===== config.mk =====
export PLATFORM = ihp-sg13g2
export DESIGN_NAME = vend_fsm_param_flat
export DESIGN_NICKNAME = d
export VERILOG_FILES = /design/src/rtl/vend_fsm_param_if.sv /design/src/rtl/vend_fsm_param.sv /design/src/flat_wrapper.sv
export SDC_FILE = /design/constraint.sdc
export NUM_CORES = 1
export LEC_CHECK = 0
export ABC_AREA = 1
export BUFFER_PORTS_ARGS = -buffer_cell sg13g2_buf_2
export CORE_UTILIZATION = 55
export CTS_BUF_LIST = sg13g2_buf_4 sg13g2_buf_8
export DETAILED_ROUTE_END_ITERATION = 7
export PLACE_DENSITY = 0.78
export SYNTH_ARGS = -nofsm -noshare
export SYNTH_HDL_FRONTEND = slang
export SYNTH_SLANG_ARGS = --single-unit

===== constraint.sdc =====
create_clock -name clk -period 1.7 [get_ports clk]
set_clock_uncertainty 0.1 [all_clocks]
set_input_delay 0.255 -clock clk [delete_from_list [all_inputs] [get_ports clk]]
set_output_delay 0.255 -clock clk [all_outputs]
set_load 0.005 [all_outputs]

===== src/rtl/vend_fsm_param_if.sv =====
// Coin-side / dispenser-side bundle for vend_fsm_param.
// master: coin-acceptor decode that drives coins and cancel, and reads back the results.
// slave:  the vending controller itself.
// Optional macro VEND_AUDIT_EN adds the sales_cnt / refund_cnt audit counters.
interface vend_fsm_param_if #(
    parameter int CREDIT_W = 8
`ifdef VEND_AUDIT_EN
    , parameter int AUDIT_W = 16
`endif
);
    logic [1:0]          in;
    logic                cancel;
    logic                out;
    logic                change_a;
    logic                change_b;
    logic                coin_reject;
    logic                busy;
    logic [CREDIT_W-1:0] credit;
`ifdef VEND_AUDIT_EN
    logic [AUDIT_W-1:0]  sales_cnt;
    logic [AUDIT_W-1:0]  refund_cnt;
`endif

    modport master (
        output in, cancel,
        input  out, change_a, change_b, coin_reject, busy, credit
`ifdef VEND_AUDIT_EN
        , input sales_cnt, refund_cnt
`endif
    );

    modport slave (
        input  in, cancel,
        output out, change_a, change_b, coin_reject, busy, credit
`ifdef VEND_AUDIT_EN
        , output sales_cnt, refund_cnt
`endif
    );
endinterface


===== src/rtl/vend_fsm_param.sv =====
// Parametrised two-coin vending controller: credit accumulation, single-item
// dispense, greedy serial change return, cancel/refund and coin rejection.
// Optional macro VEND_AUDIT_EN adds saturating sales/refund audit counters.
//
// state   | meaning
// COLLECT | accepting coins and cancel requests
// VEND    | one-cycle dispense pulse on out
// CHANGE  | returning remaining credit, one coin pulse per cycle
module vend_fsm_param #(
    parameter int CREDIT_W   = 8,
    parameter int PRICE      = 15,
    parameter int COIN_A_VAL = 5,
    parameter int COIN_B_VAL = 10
`ifdef VEND_AUDIT_EN
    , parameter int AUDIT_W  = 16
`endif
) (
    input  logic            clk,
    input  logic            rst,
    vend_fsm_param_if.slave bus
);

    typedef enum logic [1:0] {
        COLLECT = 2'd0,
        VEND    = 2'd1,
        CHANGE  = 2'd2
    } state_t;

    // One extra bit so an overflowing sum is visible before it is committed.
    localparam logic [CREDIT_W:0] PRICE_X = (CREDIT_W+1)'(PRICE);
    localparam logic [CREDIT_W:0] A_X     = (CREDIT_W+1)'(COIN_A_VAL);
    localparam logic [CREDIT_W:0] B_X     = (CREDIT_W+1)'(COIN_B_VAL);

    state_t              state_q, state_d;
    logic [CREDIT_W-1:0] credit_q, credit_d;
    logic                out_q, out_d;
    logic                change_a_q, change_a_d;
    logic                change_b_q, change_b_d;
    logic                reject_q, reject_d;

    logic [CREDIT_W:0]   credit_x;
    logic [CREDIT_W:0]   coin_val;
    logic [CREDIT_W:0]   sum;
    logic                take_b;
    logic                take_a;
    logic [CREDIT_W-1:0] credit_step;
    logic                cancel_acc;

    assign credit_x   = {1'b0, credit_q};
    assign sum        = credit_x + coin_val;
    assign cancel_acc = (state_q == COLLECT) && bus.cancel && (credit_q != '0);

    // Value of the coin sampled this cycle (invalid code counts as nothing).
    always_comb begin
        coin_val = '0;
        case (bus.in)
            2'b01:   coin_val = A_X;
            2'b10:   coin_val = B_X;
            default: coin_val = '0;
        endcase
    end

    // Greedy change step on the current credit; no pulse if below the small coin.
    always_comb begin
        take_b      = (credit_x >= B_X);
        take_a      = !take_b && (credit_x >= A_X);
        credit_step = credit_q;
        if (take_b) begin
            credit_step = CREDIT_W'(credit_x - B_X);
        end else if (take_a) begin
            credit_step = CREDIT_W'(credit_x - A_X);
        end
    end

    // Next-state and next-output decode; pulses are registered so each one
    // lines up with the state it belongs to.
    always_comb begin
        state_d    = state_q;
        credit_d   = credit_q;
        out_d      = 1'b0;
        change_a_d = 1'b0;
        change_b_d = 1'b0;
        reject_d   = 1'b0;
        case (state_q)
            COLLECT: begin
                if (bus.cancel) begin
                    // Cancel takes priority: any coin arriving alongside it goes back.
                    reject_d = (bus.in != 2'b00);
                    if (cancel_acc) begin
                        state_d    = CHANGE;
                        change_b_d = take_b;
                        change_a_d = take_a;
                        credit_d   = credit_step;
                    end
                end else if (bus.in == 2'b11) begin
                    reject_d = 1'b1;
                end else if (bus.in != 2'b00) begin
                    if (sum[CREDIT_W]) begin
                        reject_d = 1'b1;
                    end else if (sum >= PRICE_X) begin
                        credit_d = CREDIT_W'(sum - PRICE_X);
                        state_d  = VEND;
                        out_d    = 1'b1;
                    end else begin
                        credit_d = CREDIT_W'(sum);
                    end
                end
            end
            VEND: begin
                reject_d = (bus.in != 2'b00);
                if (credit_q != '0) begin
                    state_d    = CHANGE;
                    change_b_d = take_b;
                    change_a_d = take_a;
                    credit_d   = credit_step;
                end else begin
                    state_d = COLLECT;
                end
            end
            CHANGE: begin
                reject_d = (bus.in != 2'b00);
                if (credit_x < A_X) begin
                    // Zero, or a residue no coin can represent: forfeit and finish.
                    credit_d = '0;
                    state_d  = COLLECT;
                end else begin
                    change_b_d = take_b;
                    change_a_d = take_a;
                    credit_d   = credit_step;
                end
            end
            default: begin
                state_d  = COLLECT;
                credit_d = '0;
            end
        endcase
    end

    // State, credit and output pulse registers.
    always_ff @(posedge clk) begin
        if (rst) begin
            state_q    <= COLLECT;
            credit_q   <= '0;
            out_q      <= 1'b0;
            change_a_q <= 1'b0;
            change_b_q <= 1'b0;
            reject_q   <= 1'b0;
        end else begin
            state_q    <= state_d;
            credit_q   <= credit_d;
            out_q      <= out_d;
            change_a_q <= change_a_d;
            change_b_q <= change_b_d;
            reject_q   <= reject_d;
        end
    end

    assign bus.out         = out_q;
    assign bus.change_a    = change_a_q;
    assign bus.change_b    = change_b_q;
    assign bus.coin_reject = reject_q;
    assign bus.busy        = (state_q != COLLECT);
    assign bus.credit      = credit_q;

`ifdef VEND_AUDIT_EN
    logic [AUDIT_W-1:0] sales_q;
    logic [AUDIT_W-1:0] refund_q;

    // Saturating audit counters: one sale per VEND cycle, one refund per accepted cancel.
    always_ff @(posedge clk) begin
        if (rst) begin
            sales_q  <= '0;
            refund_q <= '0;
        end else begin
            if ((state_q == VEND) && (sales_q != '1)) begin
                sales_q <= sales_q + 1'b1;
            end
            if (cancel_acc && (refund_q != '1)) begin
                refund_q <= refund_q + 1'b1;
            end
        end
    end

    assign bus.sales_cnt  = sales_q;
    assign bus.refund_cnt = refund_q;
`endif

endmodule


===== src/flat_wrapper.sv =====
// flat-port wrapper written by rule: the top's interface ports become plain ports
module vend_fsm_param_flat 
#(
    parameter int CREDIT_W   = 8,
    parameter int PRICE      = 15,
    parameter int COIN_A_VAL = 5,
    parameter int COIN_B_VAL = 10

)
  (clk, rst, bus_in, bus_cancel, bus_out, bus_change_a, bus_change_b, bus_coin_reject, bus_busy, bus_credit);
  vend_fsm_param_if #(.CREDIT_W(CREDIT_W)) bus_i ();
  input  logic clk;
  input  logic rst;
  input wire logic [$bits(bus_i.in)-1:0] bus_in;
  input wire logic [$bits(bus_i.cancel)-1:0] bus_cancel;
  output wire logic [$bits(bus_i.out)-1:0] bus_out;
  output wire logic [$bits(bus_i.change_a)-1:0] bus_change_a;
  output wire logic [$bits(bus_i.change_b)-1:0] bus_change_b;
  output wire logic [$bits(bus_i.coin_reject)-1:0] bus_coin_reject;
  output wire logic [$bits(bus_i.busy)-1:0] bus_busy;
  output wire logic [$bits(bus_i.credit)-1:0] bus_credit;
  assign bus_i.in = bus_in;
  assign bus_i.cancel = bus_cancel;
  assign bus_out = bus_i.out;
  assign bus_change_a = bus_i.change_a;
  assign bus_change_b = bus_i.change_b;
  assign bus_coin_reject = bus_i.coin_reject;
  assign bus_busy = bus_i.busy;
  assign bus_credit = bus_i.credit;
  vend_fsm_param #(.CREDIT_W(CREDIT_W), .PRICE(PRICE), .COIN_A_VAL(COIN_A_VAL), .COIN_B_VAL(COIN_B_VAL)) u_core (.clk(clk), .rst(rst), .bus(bus_i));
endmodule

==> impl_metrics.ini, run 1 <==
[pwr]
p_sw_frac = 0.3943
p_total_mw = 1.957
p_seq_frac = 0.339
p_sw_uw = 771.5
clock_power_share = 0.067
irDropWorstVdd_mv = 5.026
p_int_mw = 1.185
leakage_nw = 71.11
p_per_area_nw_per_um2 = 685.6
combPwrFrac = 0.594

[route]
highest_layer = Metal4
dr_wl_metal4_um = 299
drtPass1Iterations = 4
via_count = 1409
drc_errors = 0
drt_wl_total_mm = 4.688
antenna_left = 0
wl_metal3_mm = 1.995
via_per_inst = 5.461
wl_metal2_mm = 2.393
post_drt_wl_per_cell_um = 18.17
drt_iter0_markers = 83

[critical_path]
crit_start = u_core.bus.credit[0]$_SDFFE_PP0P_
regToRegStartpoint = u_core.bus.credit[0]$_SDFFE_PP0P_
r2r.worst_path.cells = 16
required_ns = 1.66
critical_path.cell_chain = nand3_1 > nand2_2 > nand2_2 > nand2_2 > nand3_1 > nand2_2 > nand3_1 > nor2_2 > nand2_2 > o21ai_1 > nand2_2 > nand2_2 > nor2b_2 > buf_8 > o21ai_1 > a21oi_1
cp_max_fo = 5
crit_slowest_cell = dfrbpq_2
critPathKind = reg2reg
cpMostUsedCell = nand2_2
cp.depth = 16
cp_top_family = simple AND/OR/NAND/NOR gates
crit_buf_inv = 1
crit_path_end_kind = flop
start_kind = flop
crit_arrival_ns = 1.63
slowest_delay_ns = 0.19

[placed_design]
place.gp.congestion = 0.4775
pre_cts_slack_ns = -0.1446
port_buffers = 17
hpwl_mm = 3.974

[clocking]
cts.sinks = 14
cts_buffer_depth = 2
cts_max_level = 1
cts_tree = done
root_buffer = buf_4
clk_latency_ns = 0.18
numCtsBuffers = 3
path_clk_slew_ns = 0.05

[finish]
layout-drive-gt1-share = 0.1977
area_delta_synth_final_pct = 30.76
mostFrequentLayoutCells = 38 x buf_1, 24 x inv_1, 20 x buf_2
fin_nets = 265
layout_commonest_cell = buf_1
antennaDiodeCount = 0

[global_routing]
antenna_found_initial = 0
grt_max_degree = 8
gr-total-overflow = 0
gr-usage-all-layers = 0.07370
grt_pass1_vias = 1373
grt_pass1_wl_mm = 8.049

[yosys]
synth.avg_cell_area_um2 = 11.93
ys_ff_latch = 14
seq_area_frac_synth = 0.3142
synth_cell_type_count = 29
syn-cell-area_um2 = 2183
synth_top_area_cell = dfrbpq_1
syn_inst = 183
yosys-top-cells-area = dfrbpq_1 31%, a21oi_1 7.5%, o21ai_1 7.1%, nand2_1 6.3%, nand3_1 6.2%
synth_top_area_share = 0.3142
yosysWarningCount = 1

[sta]
hold_viol_final = 0
min_period_over_period = 0.9813
finalSetupViolCount = 0
tightest_slew_ns = 0.2373
drv_fanout = 0
hold_ws_ns = 0.1288
max_freq_mhz = 599.5
setup_ws_ns = 0.03184
relSlewSlack = 0.9054
rsz0062_at_grt = yes
post-route-min-period_ns = 1.668
slew_violations = 0

[die]
num_rows = 16
fp.dieW_um = 98.00
die_area_um2 = 9603
taps = 0
top_level_ports = 18
initial_core_util = 0.5784
core_area_um2 = 3774
fp.dieH_um = 98.00

[job]
drv_cap = 0

[outcome]
status = completed

[min_path]
min_path_cells = 2
hp-class = in2reg
hp-start = rst
sequential cells by signal, summed over array words and instances, names as in the netlist:
register / cells
u_core.state_q: 2
u_core.bus.credit: 8
u_core.bus.change_a: 1
u_core.bus.out: 1
u_core.bus.coin_reject: 1
u_core.bus.change_b: 1
stage by stage:
step | cell area, um2 | utilization | instances | TNS (ns)
detailed placement | 2723 | 0.7216 | 251 | -1.109
global placement | 2723 | 0.7216 | 251 | -0.3183
CTS | 2769 | 0.7337 | 254 | 0
floorplan | 2277 | - | 196 | 0
global route | 2854 | 0.7563 | 258 | -0.9352
finish | 2854 | 0.7563 | 258 | 0
power groups by stage:
| stage | combinational, mW | clock, mW | sequential [mW] |
|---|---|---|---|
| floorplan | 0.695 | 0 | 0.670 |
| global placement | 1.06 | 0 | 0.668 |
| detailed placement | 1.09 | 0 | 0.671 |
| CTS | 1.10 | 0.138 | 0.666 |
| global route | 1.30 | 0.155 | 0.673 |
| finish | 1.16 | 0.131 | 0.663 |
worst paths after layout:
check | endpoint | slack [ns]
worst max-delay path | u_core.bus.credit[3]$_SDFFE_PP0P_ | 0.03
worst min register to register | u_core.bus.credit[6]$_SDFFE_PP0P_ | 0.32
worst min-delay path | u_core.state_q[1]$_SDFFE_PP0P_ | 0.13
worst max register to register | u_core.bus.credit[3]$_SDFFE_PP0P_ | 0.03
routing by layer:
layer,global-route usage,up-vias
Metal4,0.001572,0
Metal3,0.1099,68
Metal1,-,753
Metal2,0.1949,588
Metal5,0,-
kinds of logic after synthesis:
| kind of cell | Yosys count | synth area share |
|---|---|---|
| xor+xnor | 7 | 0.04655 |
| other cells | 1 | 0.003325 |
| buf+inv | 29 | 0.09393 |
| flops | 14 | 0.3142 |
| simple gates | 95 | 0.3857 |
| compound gates | 37 | 0.1563 |
worst register-to-register path, delay by kind of cell (launching register included):
kind	cells	stage delay, ns
AO/OA/AOI/OAI	3	0.22
AND/OR/NAND/NOR	12	0.94
buffers and inverters	1	0.10
flip-flops	1	0.19
synthesized netlist by cell type, drive strengths merged:
library cell and instances:
nand2 29, inv 27, nor2 21, a21oi 18
o21ai 17, nand3 15, dfrbpq 14, nor3 7
nor2b 5, and2 4, nand2b 4, nor4 4
xnor2 4, xor2 3, buf 2, nand3b 2
nand4 2, or2 2, a21o 1, a22oi 1
tiehi 1
area by class of cell:
class	count	area, um2
Multi-Input combinational cell	139	1321
Fill cell	197	919.9
Sequential cell	14	689.5
Timing Repair Buffer	61	528.0
Inverter	27	170.6
Tie cell	14	101.6
Clock buffer	3	43.55
repair_timing:
item | 4_1_cts | 5_1_grt
pin swaps | 1 | 5
hold buffers | 0 | 0
endpoints found under the setup margin | 4 | 11
setup buffers | 0 | 4
gates resized for setup | 1 | 10
Power figures use the tool's default switching activity.
==> inputs of run 2 (changes only) <==
CTS_BUF_LIST = unset   (was sg13g2_buf_4 sg13g2_buf_8)
==> run 2 against run 1 <==
Compared with the run above: first-iteration DRC count increased by 42%; combinational power about the same; wire length increased by 0.70%; via count decreased by 0.57%; critical path depth decreased by 2; register-to-register slack about the same; cell count unchanged; critical endpoint is now u_core.bus.credit[5]$_SDFFE_PP0P_; largest power group unchanged.
==> impl_metrics.ini, run 2 (synthesized netlist as in run 1, its figures left out) <==
[pwr]
leakage_nw = 72.51
p_per_area_nw_per_um2 = 674.5
irDropWorstVdd_mv = 4.793
p_total_mw = 1.907

[min_path]
min_path_cells = 2
hp-class = in2reg
hold_end = u_core.state_q[1]$_SDFFE_PP0P_
hp-start = rst

[sta]
finalSetupViolCount = 0
tightest_slew_ns = 0.2389
min_period_over_period = 0.9863
drv_fanout = 0
hold_viol_final = 0
max_freq_mhz = 596.4
relSlewSlack = 0.9047
setup_tns_ns = 0
slew_violations = 0
post-route-min-period_ns = 1.677
rsz0062_at_grt = yes

[route]
drt_wl_total_mm = 4.721
dr_wl_metal4_um = 287
post_drt_wl_per_cell_um = 18.30
drt_iter0_markers = 118
wl_metal3_mm = 2.033
highest_layer = Metal4
drtPass1Iterations = 4
antenna_left = 0
via_per_inst = 5.430
via_count = 1401
drc_errors = 0
wl_metal2_mm = 2.400

[clocking]
numCtsBuffers = 3
cts_buffer_depth = 2
cts_hold_buf = 0
cts.sinks = 14
cts_tree = done
root_buffer = buf_2
cts_max_level = 1
path_clk_slew_ns = 0.09
clk_latency_ns = 0.18

[die]
core_area_um2 = 3774
fp.dieW_um = 98.00
die_area_um2 = 9603
initial_core_util = 0.5784
num_rows = 16
taps = 0
fp.dieH_um = 98.00
top_level_ports = 18

[critical_path]
r2r_end = u_core.bus.credit[5]$_SDFFE_PP0P_
crit_path_end_kind = flop
cp_max_fo = 7
start_kind = flop
regToRegStartpoint = u_core.bus.credit[0]$_SDFFE_PP0P_
r2r.worst_path.cells = 14
reg2reg_slack_ns = 0.02
critPathKind = reg2reg
required_ns = 1.66
crit_arrival_ns = 1.63

[global_routing]
gr-total-overflow = 0
grt_max_degree = 8
grt_pass1_wl_mm = 7.984
grt_pass1_vias = 1372
antenna_found_initial = 0
gr-usage-all-layers = 0.07291

[finish]
antennaDiodeCount = 0
fillerInstances = 195
area_delta_synth_final_pct = 29.51
largest_reg_flops = 8
fin_nets = 265
layout_commonest_cell = buf_1
fin_cells = 258
mostFrequentLayoutCells = 40 x buf_1, 24 x inv_1, 21 x buf_2, 18 x nand2_1, 18 x nor2_1
layout-drive-gt1-share = 0.1938

[placed_design]
numPlacedInstances = 251
port_buffers = 17
hpwl_mm = 3.974
place.gp.congestion = 0.4775

[outcome]
status = completed

[job]
drv_cap = 0
run 2: cell types whose count changed in the layout (fill, tap and decap cells not counted):
cell	delta
inv_4	-1
buf_4	-2
a21oi_2	+1
buf_8	-1
buf_1	+2
inv_2	+1
buf_2	+1
a21oi_1	-1
run 2: worst max-delay path, stage by stage, from the launching register on:
cell	delay [ns]
dfrbpq_2	0.21
nand3_1	0.11
nand2_2	0.05
nand2_2	0.05
nand2_2	0.04
nand3_1	0.12
nand2_2	0.06
nand3_1	0.14
xnor2_1	0.13
nand3_1	0.14
buf_8	0.12
nand2_2	0.05
o21ai_1	0.07
nor2_1	0.10
nor2_1	0.06
run 2: how the worst max path moves through the flow:
stage / startpoint / to / slack, ns / cells past startpoint
CTS: u_core.bus.credit[0]$_SDFFE_PP0P_ / u_core.bus.credit[6]$_SDFFE_PP0P_ / 0.006 / 15
detailed placement: bus_in[0] / u_core.bus.credit[6]$_SDFFE_PP0P_ / -0.14 / 16
floorplan: bus_in[1] / u_core.bus.credit[2]$_SDFFE_PP0P_ / 0.07 / 17
global placement: bus_in[1] / u_core.bus.credit[4]$_SDFFE_PP0P_ / -0.06 / 18
global route: u_core.bus.credit[0]$_SDFFE_PP0P_ / u_core.bus.credit[5]$_SDFFE_PP0P_ / -0.13 / 16
finish: u_core.bus.credit[0]$_SDFFE_PP0P_ / u_core.bus.credit[5]$_SDFFE_PP0P_ / 0.02 / 14
run 2: metrics by stage:
| stage | worst slack (ns) | util | hold slack (ns) | instance area (um2) |
|---|---|---|---|---|
| 6_report | 0.02336 | 0.7490 | 0.1188 | 2827 |
| 5_1_grt | -0.1252 | 0.7490 | 0.1050 | 2827 |
| 4_1_cts | 0.006054 | 0.7293 | 0.1066 | 2752 |
| 3_5_place_dp | -0.1446 | 0.7216 | 0.2810 | 2723 |
| 3_3_place_gp | -0.05508 | 0.7216 | 0.2696 | 2723 |
| 2_1_floorplan | 0.07181 | - | 0.2077 | 2277 |
run 2: area by class of cell:
cell class	instances	area, um2	area share
inverters	27	166.9	0.05905
tie cells	14	101.6	0.03594
multi-input cells	139	1326	0.4692
clock buffers	3	27.22	0.009628
repair buffers	61	515.3	0.1823
flip-flops and latches	14	689.5	0.2439
run 2: timing repair:
action,4_1_cts,5_1_grt
setup endpoints to repair,7,11
pin swaps,1,4
hold endpoints to repair,0,0
resized for setup,1,8
setup buffers,0,4
run 2: power by group:
part | switching [mW] | internal (mW)
clock | 0.0650 | 0.0356
combinational | 0.642 | 0.506
sequential | 0.0649 | 0.594
run 2: routing by layer:
| layer | GRT usage | vias up |
|---|---|---|
| Metal5 | 0 | - |
| Metal4 | 0.001572 | 0 |
| Metal3 | 0.1087 | 56 |
| Metal2 | 0.1928 | 594 |
| Metal1 | - | 751 |
==> inputs of run 3 (changes only) <==
CTS_CLUSTER_DIAMETER = 30   (was unset)
MAX_ROUTING_LAYER = Metal4   (was unset)
REMOVE_ABC_BUFFERS = 1   (was unset)
==> run 3 against run 2 <==
Compared with the run above: the flow now finishes with violations (setup timing); sequential power grew 2%; worst setup slack lost 0.060 ns; register-to-register slack lost 0.06 ns; combinational power is essentially flat; largest cell class unchanged.
==> impl_metrics.ini, run 3 (synthesized netlist as in run 1, its figures left out) <==
[outcome]
status = finished, violations left
violations = setup timing

[route]
drt_iter0_markers = 70
antenna_left = 0
via_per_inst = 5.385
drt_wl_total_mm = 4.801
via_count = 1400
drc_errors = 0
post_drt_wl_per_cell_um = 18.47
drtPass1Iterations = 4

[sta]
min_period_over_period = 1.021
hold_viol_final = 0
relSlewSlack = 0.9178
hold_ws_ns = 0.1269
drv_fanout = 0
finalSetupViolCount = 10
setup_ws_ns = -0.03640
rsz0062_at_grt = yes
max_freq_mhz = 575.9
post-route-min-period_ns = 1.736
slew_violations = 0
tightest_slew_ns = 0.2062

[critical_path]
crit_slowest_cell = dfrbpq_1
crit_start = u_core.bus.credit[2]$_SDFFE_PP0P_
required_ns = 1.66
r2r.worst_path.cells = 14
reg2reg_slack_ns = -0.04
cp_max_fo = 4
start_kind = flop
crit_arrival_ns = 1.70
critical_path.cell_chain = nand3_1 > nand2_2 > nand3_1 > nand2_2 > nand3_1 > nor2_2 > nand2_2 > o21ai_1 > nand2_2 > nand2_2 > nor2b_2 > buf_1 > o21ai_1 > a21oi_2
slowest_delay_ns = 0.26
crit_path_end_kind = flop
regToRegStartpoint = u_core.bus.credit[2]$_SDFFE_PP0P_
r2r_end = u_core.bus.credit[3]$_SDFFE_PP0P_
cpMostUsedCell = nand2_2
crit_end = u_core.bus.credit[3]$_SDFFE_PP0P_
critPathKind = reg2reg

[placed_design]
numPlacedInstances = 254
port_buffers = 17
place.gp.congestion = 0.5974
hpwl_mm = 3.807

[global_routing]
antenna_found_initial = 0
grt_pass1_vias = 1368
grt_pass1_wl_mm = 7.610
gr-total-overflow = 0
gr-usage-all-layers = 0.09777
grt_max_degree = 9

[clocking]
cts_tree = done
numCtsBuffers = 3
cts_max_level = 1
cts.sinks = 14
cts_hold_buf = 0
root_buffer = buf_2
path_clk_slew_ns = 0.09
cts_buffer_depth = 2
clk_latency_ns = 0.18

[finish]
mostFrequentLayoutCells = 42 x buf_1, 24 x inv_1, 21 x buf_2
layout-drive-gt1-share = 0.2077
post-route-util = 0.7548
fin_cells = 260
area_delta_synth_final_pct = 30.51
layout_commonest_cell = buf_1
fin_nets = 267
fillerInstances = 185
antennaDiodeCount = 0
largest_reg_flops = 8

[job]
drv_cap = 0

[die]
die_area_um2 = 9603
fp.dieH_um = 98.00
taps = 0
initial_core_util = 0.5784
top_level_ports = 18
fp.dieW_um = 98.00
num_rows = 16
core_area_um2 = 3774

[pwr]
leakage_nw = 74.23
p_per_area_nw_per_um2 = 667.8
irDropWorstVdd_mv = 8.733

[min_path]
hp-class = in2reg
## run 3: layout make-up
class / instances / area (um2) / area share
sequential: 14 / 687.7 / 0.2414
multi-input combinational: 139 / 1350 / 0.4739
tie: 14 / 101.6 / 0.03567
clock buffer: 3 / 27.22 / 0.009554
timing repair buffer: 63 / 511.7 / 0.1796
inverter: 27 / 170.6 / 0.05987
## run 3: metrics by stage
step / power, mW / worst slack, ns / TNS [ns] / cell area [um2]
finish: 1.902 / -0.03640 / -0.2116 / 2849
global route: 2.065 / -0.1551 / -1.528 / 2849
CTS: 1.816 / 0.01742 / 0 / 2749
floorplan: 1.323 / -0.007565 / -0.008126 / 2239
global placement: 1.681 / -0.07028 / -0.6242 / 2722
detailed placement: 1.711 / -0.1497 / -1.395 / 2722
## run 3: power by group
group          internal, mW  switching [mW]  total, mW
sequential            0.591          0.0788      0.670
clock                0.0358          0.0683      0.104
combinational         0.486           0.642       1.13
total                  1.11           0.789       1.90
## run 3: routing by layer
layer,GRT usage,routed length (um),vias up
Metal1,-,-,752
Metal2,0.1870,2600,596
Metal3,0.1041,1953,52
Metal4,0,248,0
Metal5,-,0,-
## run 3: worst max-delay path, delay by kind of cell (launching register included)
kind                   cells  cell delay [ns]
AND/OR/NAND/NOR           10             0.95
flip-flops                 1             0.26
AO/OA/AOI/OAI              3             0.24
buffers and inverters      1             0.08
## run 3: timing repair
| item | 4_1_cts | 5_1_grt |
|---|---|---|
| setup buffers | 0 | 3 |
| gates resized for setup | 0 | 15 |
| endpoints found under the setup margin | 0 | 11 |
## run 3: worst min path at each step
stage                                      startpoint                                end  slack [ns]  cells past startpoint
finish                                            rst     u_core.state_q[1]$_SDFFE_PP0P_        0.13                      2
detailed placement  u_core.bus.credit[6]$_SDFFE_PP0P_  u_core.bus.credit[6]$_SDFFE_PP0P_        0.28                      2
CTS                                               rst     u_core.state_q[1]$_SDFFE_PP0P_        0.11                      2
floorplan                                         rst     u_core.state_q[1]$_SDFFE_PP0P_        0.21                      1
global placement    u_core.bus.credit[6]$_SDFFE_PP0P_  u_core.bus.credit[6]$_SDFFE_PP0P_        0.27                      2
global route                                      rst     u_core.state_q[1]$_SDFFE_PP0P_        0.11                      2
